## config.mk

```make
export PLATFORM = ihp-sg13g2
export DESIGN_NAME = demux1_4_reg_flat
export DESIGN_NICKNAME = d
export VERILOG_FILES = /design/src/rtl/demux1_4_reg_if.sv /design/src/rtl/demux1_4_reg.sv /design/src/flat_wrapper.sv
export SDC_FILE = /design/constraint.sdc
export NUM_CORES = 1
export LEC_CHECK = 0
export BUFFER_PORTS_ARGS = -buffer_cell sg13g2_buf_4
export CAP_MARGIN = 20
export CORE_MARGIN = 25
export CORE_UTILIZATION = 48
export DETAILED_ROUTE_END_ITERATION = 10
export PLACE_DENSITY = 0.9
export SLEW_MARGIN = 20
export SYNTH_ARGS = -nofsm -noshare
export SYNTH_HDL_FRONTEND = slang
export SYNTH_SLANG_ARGS = --single-unit
```

## constraint.sdc

```tcl
create_clock -name clk -period 0.9 [get_ports clk]
set_clock_uncertainty 0.1 [all_clocks]
set_input_delay 0.09 -clock clk [delete_from_list [all_inputs] [get_ports clk]]
set_output_delay 0.09 -clock clk [all_outputs]
set_load 0.01 [all_outputs]
```

## src/rtl/demux1_4_reg_if.sv

```systemverilog
// Source/sink bundle for the registered 1-to-4 demultiplexer.
// The master drives the word and consumer readies; the slave returns channel state.
interface demux1_4_reg_if #(
    parameter int WIDTH = 32
);
    logic [WIDTH-1:0] in;
    logic [1:0]       sel;
    logic             in_valid;
    logic             in_ready;
    logic [WIDTH-1:0] out_1;
    logic [WIDTH-1:0] out_2;
    logic [WIDTH-1:0] out_3;
    logic [WIDTH-1:0] out_4;
    logic [3:0]       out_valid;
    logic [3:0]       out_ready;

    modport master (
        output in, sel, in_valid, out_ready,
        input  in_ready, out_1, out_2, out_3, out_4, out_valid
    );

    modport slave (
        input  in, sel, in_valid, out_ready,
        output in_ready, out_1, out_2, out_3, out_4, out_valid
    );
endinterface

```

## src/rtl/demux1_4_reg.sv

```systemverilog
// Registered 1-to-4 demultiplexer: one holding register per channel,
// so a stalled consumer blocks only the source, never the other channels.
module demux1_4_reg #(
    parameter int WIDTH = 32
) (
    input logic           clk,
    input logic           reset,
    demux1_4_reg_if.slave bus
);
    logic [WIDTH-1:0] r_data [4];
    logic [3:0]       r_valid;
    logic [3:0]       w_sel_oh;
    logic [3:0]       w_accept;
    logic [3:0]       w_drain;
    logic             w_in_ready;

    // A full channel draining this cycle may accept in the same cycle.
    always_comb begin
        w_sel_oh   = 4'b0001 << bus.sel;
        w_in_ready = !reset &&
                     (!r_valid[bus.sel] || bus.out_ready[bus.sel]);
        w_accept   = (bus.in_valid && w_in_ready) ? w_sel_oh : 4'b0000;
        w_drain    = r_valid & bus.out_ready;
    end

    always_ff @(posedge clk) begin
        if (reset) begin
            for (int k = 0; k < 4; k++) begin
                r_data[k] <= '0;
            end
            r_valid <= 4'b0000;
        end else begin
            for (int k = 0; k < 4; k++) begin
                if (w_accept[k]) begin
                    r_data[k] <= bus.in;
                end
            end
            r_valid <= (r_valid & ~w_drain) | w_accept;
        end
    end

    assign bus.in_ready  = w_in_ready;
    assign bus.out_1     = r_data[0];
    assign bus.out_2     = r_data[1];
    assign bus.out_3     = r_data[2];
    assign bus.out_4     = r_data[3];
    assign bus.out_valid = r_valid;
endmodule

```

## src/flat_wrapper.sv

```systemverilog
// flat-port wrapper written by rule: the top's interface ports become plain ports
module demux1_4_reg_flat 
#(
    parameter int WIDTH = 32
)
  (clk, reset, bus_in, bus_sel, bus_in_valid, bus_out_ready, bus_in_ready, bus_out_1, bus_out_2, bus_out_3, bus_out_4, bus_out_valid);
  demux1_4_reg_if #(.WIDTH(WIDTH)) bus_i ();
  input logic clk;
  input logic reset;
  input wire logic [$bits(bus_i.in)-1:0] bus_in;
  input wire logic [$bits(bus_i.sel)-1:0] bus_sel;
  input wire logic [$bits(bus_i.in_valid)-1:0] bus_in_valid;
  input wire logic [$bits(bus_i.out_ready)-1:0] bus_out_ready;
  output wire logic [$bits(bus_i.in_ready)-1:0] bus_in_ready;
  output wire logic [$bits(bus_i.out_1)-1:0] bus_out_1;
  output wire logic [$bits(bus_i.out_2)-1:0] bus_out_2;
  output wire logic [$bits(bus_i.out_3)-1:0] bus_out_3;
  output wire logic [$bits(bus_i.out_4)-1:0] bus_out_4;
  output wire logic [$bits(bus_i.out_valid)-1:0] bus_out_valid;
  assign bus_i.in = bus_in;
  assign bus_i.sel = bus_sel;
  assign bus_i.in_valid = bus_in_valid;
  assign bus_i.out_ready = bus_out_ready;
  assign bus_in_ready = bus_i.in_ready;
  assign bus_out_1 = bus_i.out_1;
  assign bus_out_2 = bus_i.out_2;
  assign bus_out_3 = bus_i.out_3;
  assign bus_out_4 = bus_i.out_4;
  assign bus_out_valid = bus_i.out_valid;
  demux1_4_reg #(.WIDTH(WIDTH)) u_core (.clk(clk), .reset(reset), .bus(bus_i));
endmodule
```

==> flow_metrics.env, run 1 <==
export IMPL_h_tree_depth=5
export IMPL_hpwl_um=20100
export IMPL_reg2reg_depth=7
export IMPL_power_switching_mw=2.86
export IMPL_grt_usage_pct=9.98
export IMPL_worst_setup_path_type="reg -> out"
export IMPL_clock_path_buffers=3
export IMPL_sequentialPowerShare_pct=48.6
export IMPL_pwr_share_comb_pct=7.2
export IMPL_synth_xor_area_share_pct=0
export IMPL_wl_metal3_um=12200
export IMPL_taps=0
export IMPL_cellPowerDensity_nw_per_um2=973
export IMPL_synth_compound_area_share_pct=0.670
export IMPL_setup_viol=132
export IMPL_metal4_length_um=1230
export IMPL_hold_slack_ns=-0.0550
export IMPL_fin_area_um2=17600
export IMPL_cp_max_fo=2
export IMPL_die_x_um=200
export IMPL_p_sw_share_pct=16.7
export IMPL_ctsRootBufferMaster="buf_8"
export IMPL_reg2reg_slack_ns=-0.21
export IMPL_setup_ws_ns=-0.342
export IMPL_final_layout_size_suffix_gt1_share_pct=35.8
export IMPL_synth_simple_area_share_pct=12.3
export IMPL_synth_comb_area_leader="multiplexers"
export IMPL_yosys_warnings=1
export IMPL_num_vias=4843
export IMPL_worstSkewPairLatency_ns=0.36
export IMPL_vdd_drop_max_mv=16.1
export IMPL_r2r_start="u_core.bus.out_valid[0]"
export IMPL_grt_pass1_wl_um=42900
export IMPL_timing_final_crit_share_pct=138
export IMPL_ys_flop_type="dfrbpq_1"
export IMPL_gp_congestion=0.599
export IMPL_diodes=0
export IMPL_routed_via_density=5.39
export IMPL_place_area_um2=14700
export IMPL_leakage_nw=503
export IMPL_syn_inst=445
export IMPL_min_from="bus_out_ready[1]"
export IMPL_final_common_cell="buf_4"
export IMPL_clkPwrFrac_pct=44.2
export IMPL_hp_class="in -> reg"
export IMPL_slew_headroom_pct=93.0
export IMPL_period_needed_ns=1.24
export IMPL_mostFrequentLayoutCells="167 x buf_4, 132 x tiehi, 129 x nor2b_1"
export IMPL_fill_cells=682
export IMPL_fmax_mhz=805
export IMPL_status="complete, but fails checks"
export IMPL_antenna_found_initial=0
export IMPL_postCtsHoldBufs=37
export IMPL_worst_slew_pin_slew_ns=0.177
export IMPL_drv_fanout=1
export IMPL_core_area_um2=22100
export IMPL_start_util_pct=49.1
export IMPL_clkTransAtPathRegs_ns=0.02
export IMPL_final_nets=936
export IMPL_hold_viol_final=3
export IMPL_grt_max_degree=17
export IMPL_synth_seq_cells=132
export IMPL_cts_tree="done"
export IMPL_wl_metal2_um=17100
export IMPL_port_buffers=173
export IMPL_rsz0062_at_grt="yes"
export IMPL_worstSetupStartpointType="flop"
export IMPL_internal_power_mw=14.3
export IMPL_grt_overflow=0
export IMPL_pin_count=174
export IMPL_die_area_um2=40100
export IMPL_violations="hold timing, fanout limit, setup timing"
export IMPL_required_ns=0.71
export IMPL_numClockSinks=132
export IMPL_arrival_ns=1.05
export IMPL_setup_worst_path_end_class="primary output"
export IMPL_totalWireLength_um=30500
export IMPL_syn_mean_instance_area_um2=24.3
export IMPL_dr_pass1_iters=4
export IMPL_drt_iter0_drc=244
export IMPL_final_antenna_net_count=0
export IMPL_synth_area_um2=10800
export IMPL_post_route_drc_count=0
export IMPL_cts_buffers=49
export IMPL_slew_violations=0
export IMPL_min_to="u_core.bus.out_valid[1]"
export IMPL_ys_types=21
export IMPL_cap_violations=0
export IMPL_synth_mux_area_share_pct=21.4
export IMPL_synth_seq_area_share_pct=59.7
export IMPL_timing_rr_end="u_core.r_data[0][9]"
export IMPL_chipHeight_um=200
export IMPL_row_count=39
export IMPL_detail_route_wl_per_cell_um=34.0
export IMPL_syn_to_final_growth_pct=62.4
export IMPL_hold_depth=4
export IMPL_grt_pass1_vias=5035
[layer usage]
metal   share of wire, %  global-route usage (%)
Metal3                40                    14.2
Metal5                 0                       0
Metal2                56                    26.9
Metal4               4.0                   0.291
[how the worst max path moves through the flow]
stage / from / end / slack [ns] / cells after the start
after floorplan: reset / u_core.r_data[3][0] / -0.04 / 6
after global placement: bus_in_valid / u_core.r_data[2][14] / -0.17 / 7
after detailed placement: reset / u_core.r_data[1][30] / -0.23 / 7
after CTS: u_core.bus.out_valid[0] / bus_in_ready / -0.34 / 5
after global routing: u_core.bus.out_valid[0] / bus_in_ready / -0.41 / 5
final: u_core.bus.out_valid[0] / bus_in_ready / -0.34 / 5
[what timing repair did]
item / in CTS / in global routing
gates resized for setup: 34 / 59
endpoints found under the setup margin: 133 / 178
setup buffers: 8 / 10
hold endpoints to repair: 132 / 3
pin swaps: 1 / 1
[critical path, stage by stage, from the launching register on]
cell,delay [ns]
dfrbpq_2,0.18
nor2b_2,0.09
buf_2,0.08
a21o_1,0.11
a221oi_1,0.09
buf_4,0.14
[power by group through the flow]
stage               sequential, mW  combinational, mW  clock (mW)
floorplan                     8.37              0.444           0
global placement              8.34              0.969           0
detailed placement            8.35              0.991           0
CTS                           8.29               1.16        7.51
global route                  8.34               1.30        7.89
finish                        8.32               1.23        7.57
[metrics by stage]
step                util, %  std cells  worst slack (ns)  power [mW]  TNS (ns)
floorplan                 -        576           -0.0416        8.81     -2.99
global placement       66.4        791            -0.170        9.31    -17.95
detailed placement     66.4        792            -0.230        9.34    -21.63
CTS                    78.2        890            -0.340        17.0    -12.42
global route           79.7        899            -0.410        17.5    -22.55
finish                 79.7        899            -0.342        17.1    -17.26
[layout make-up]
| class | count | area [um^2] | area share [%] |
|---|---|---|---|
| flip-flops and latches | 132 | 6540 | 37.2 |
| repair buffers | 300 | 4820 | 27.4 |
| multi-input cells | 280 | 3740 | 21.2 |
| clock buffers | 51 | 1520 | 8.63 |
| tie cells | 132 | 958 | 5.44 |
| clock inverters | 4 | 21.8 | 0.124 |
[cell families after synthesis]
kind of cell,after synthesis
AND/OR/NAND/NOR,145
flip-flops,132
multiplexers,128
buffers and inverters,32
AO/OA/AOI/OAI,7
other,1
[Yosys cell counts, types with 2 or more instances]
cell | count | area (um^2)
buf_8 | 9 | 212
buf_4 | 3 | 43.5
dfrbpq_1 | 132 | 6470
nand3_1 | 2 | 18.1
buf_16 | 6 | 272
mux2_1 | 128 | 2320
nand3b_1 | 3 | 38.1
nand2b_1 | 2 | 18.1
nor2_1 | 2 | 14.5
buf_1 | 13 | 94.3
nor2b_1 | 131 | 1190
nor2b_2 | 2 | 25.4
a21oi_1 | 4 | 36.3
[sequential cells by signal, summed over array words and instances, names as in the netlist]
name and count:
u_core.r_data 128, u_core.bus.out_valid 4
(Power assumes the default switching activity.)
==> run 2, diff against run 1 <==
- CORE_UTILIZATION: 48 -> 45
- PLACE_DENSITY: 0.9 -> 0.86
==> run 2 against run 1 <==
Net effect: the run still ends with hold timing, fanout limit, setup timing unresolved; cell count grew 5.0%; non-clock buffer count grew 47; total power grew 2.1%; clock power grew 2%; register-to-register slack lost 0.09 ns; cell area grew 5.9%; combinational power grew 15%; critical endpoint unchanged; largest power group unchanged.
==> flow_metrics.env, run 2 (synthesized netlist as in run 1, its figures left out) <==
export IMPL_status="complete, but fails checks"
export IMPL_violations="hold timing, fanout limit, setup timing"
export IMPL_slew_violations=0
export IMPL_grt_pass1_wl_um=43800
export IMPL_crit_cells=5
export IMPL_wl_metal3_um=14700
export IMPL_final_common_cell="tiehi"
export IMPL_chipHeight_um=205
export IMPL_core_area_um2=23400
export IMPL_start_util_pct=46.4
export IMPL_syn_to_final_growth_pct=71.9
export IMPL_gp_congestion=0.594
export IMPL_regMostFlops="u_core.r_data"
export IMPL_drv_fanout=1
export IMPL_taps=0
export IMPL_drt_iter0_drc=526
export IMPL_pin_count=174
export IMPL_final_antenna_net_count=0
export IMPL_critical_path_slowest_cell="a221oi_1"
export IMPL_die_area_um2=42100
export IMPL_setup_viol=131
export IMPL_grt_max_degree=17
export IMPL_post_route_drc_count=0
export IMPL_grt_pass1_vias=5184
export IMPL_timing_final_crit_share_pct=158
export IMPL_worstSkewPairLatency_ns=0.37
export IMPL_min_from="bus_out_ready[2]"
export IMPL_setup_worst_path_end_class="primary output"
export IMPL_cpLargestDelayFamily="compound AO/OA/AOI/OAI gates"
export IMPL_die_x_um=205
export IMPL_timing_rr_end="u_core.r_data[1][29]"
export IMPL_h_tree_depth=5
export IMPL_crit_chain="nand2b_1 -> buf_2 -> o21ai_1 -> a221oi_1 -> buf_4"
export IMPL_dr_pass1_iters=5
export IMPL_reg2reg_slack_ns=-0.30
export IMPL_tns_ns=-24.92
export IMPL_cts_buffers=49
export IMPL_row_count=40
export IMPL_port_buffers=173
export IMPL_dpl_cell_count=794
export IMPL_r2r_start="u_core.bus.out_valid[1]"
export IMPL_reg2reg_depth=7
export IMPL_mostFrequentLayoutCells="132 x tiehi, 129 x nor2b_1, 128 x mux2_1"
export IMPL_numClockSinks=132
export IMPL_hold_depth=5
export IMPL_routed_via_density=6.00
export IMPL_cts_tree="done"
export IMPL_max_stage_delay_ns=0.22
export IMPL_fin_util_pct=79.7
export IMPL_period_needed_ns=1.42
export IMPL_fmax_mhz=703
export IMPL_cp_max_fo=2
export IMPL_worstSetupStartpointType="flop"
export IMPL_largest_reg_flops=128
export IMPL_totalWireLength_um=38100
export IMPL_hold_slack_ns=-0.0771
export IMPL_worst_slew_pin_slew_ns=0.239
export IMPL_diodes=0
export IMPL_final_layout_size_suffix_gt1_share_pct=37.9
export IMPL_vdd_drop_max_mv=13.1
export IMPL_antenna_found_initial=0
export IMPL_ctsRootBufferMaster="buf_8"
export IMPL_cap_violations=0
export IMPL_min_to="u_core.bus.out_valid[2]"
export IMPL_postCtsHoldBufs=36
export IMPL_hpwl_um=19700
export IMPL_grt_usage_pct=9.56
export IMPL_grt_overflow=0
export IMPL_hp_class="in -> reg"
export IMPL_detail_route_wl_per_cell_um=40.4
export IMPL_rsz0062_at_grt="yes"
export IMPL_clkTransAtPathRegs_ns=0.03
export IMPL_required_ns=0.71
export IMPL_leakage_nw=561
export IMPL_finalNonFillerCells=944
export IMPL_finalPower_mw=17.5
export IMPL_num_vias=5662
export IMPL_hold_viol_final=2
export IMPL_metal4_length_um=2730
export IMPL_wl_metal2_um=20700
export IMPL_worst_setup_path_type="reg -> out"
export IMPL_fill_cells=667
export IMPL_clock_path_buffers=3
export IMPL_final_nets=983
export IMPL_cellPowerDensity_nw_per_um2=939
export IMPL_critPathBufInv=2
export IMPL_arrival_ns=1.23
export IMPL_slew_headroom_pct=90.5
export IMPL_setup_ws_ns=-0.522
run 2: per-layer routing:
layer | global-route usage (%) | share of wire, % | up-vias
Metal1 | - | - | 2459
Metal2 | 26.1 | 54 | 2842
Metal3 | 13.4 | 39 | 353
Metal4 | 0.262 | 7.2 | 8
Metal5 | 0 | 0.063 | -
run 2: report_power, final:
part	internal [mW]	total, mW	switching (mW)
registers	8.25	8.36	0.109
clock network	5.28	7.71	2.43
logic	0.841	1.42	0.582
run 2: cell type report:
class | instances | area, um^2 | area share (%)
Clock buffer | 49 | 1500 | 8.07
Clock inverter | 4 | 21.8 | 0.117
Multi-Input combinational cell | 280 | 3740 | 20.1
Sequential cell | 132 | 6610 | 35.5
Tie cell | 132 | 958 | 5.14
Timing Repair Buffer | 347 | 5800 | 31.1
run 2: metrics by stage:
| step | hold slack (ns) | area (um^2) | setup slack, ns |
|---|---|---|---|
| 2_1_floorplan | 0.100 | 11900 | -0.0416 |
| 3_3_place_gp | 0.196 | 14600 | -0.170 |
| 3_5_place_dp | 0.196 | 14600 | -0.426 |
| 4_1_cts | -0.115 | 17300 | -0.389 |
| 5_1_grt | -0.0762 | 18600 | -0.554 |
| 6_report | -0.0771 | 18600 | -0.522 |
run 2: tightest hold or removal path, stage by stage:
cell and delay, ns:
buf_4 0.07, nor2b_2 0.03, buf_1 0.08, a21oi_1 0.05, nor2_1 0.04
run 2: worst max-delay path by stage:
| stage | start | end | slack, ns |
|---|---|---|---|
| floorplan | reset | u_core.r_data[3][0] | -0.04 |
| global placement | reset | u_core.r_data[0][30] | -0.17 |
| detailed placement | reset | u_core.r_data[1][13] | -0.43 |
| CTS | u_core.bus.out_valid[1] | bus_in_ready | -0.39 |
| global route | u_core.bus.out_valid[1] | bus_in_ready | -0.55 |
| finish | u_core.bus.out_valid[1] | bus_in_ready | -0.52 |
run 2: repair_timing:
item | 4_1_cts | 5_1_grt
gates resized for setup | 44 | 160
hold endpoints to repair | 132 | 2
setup buffers | 10 | 56
pin swaps | 1 | 2
endpoints found under the setup margin | 133 | 208
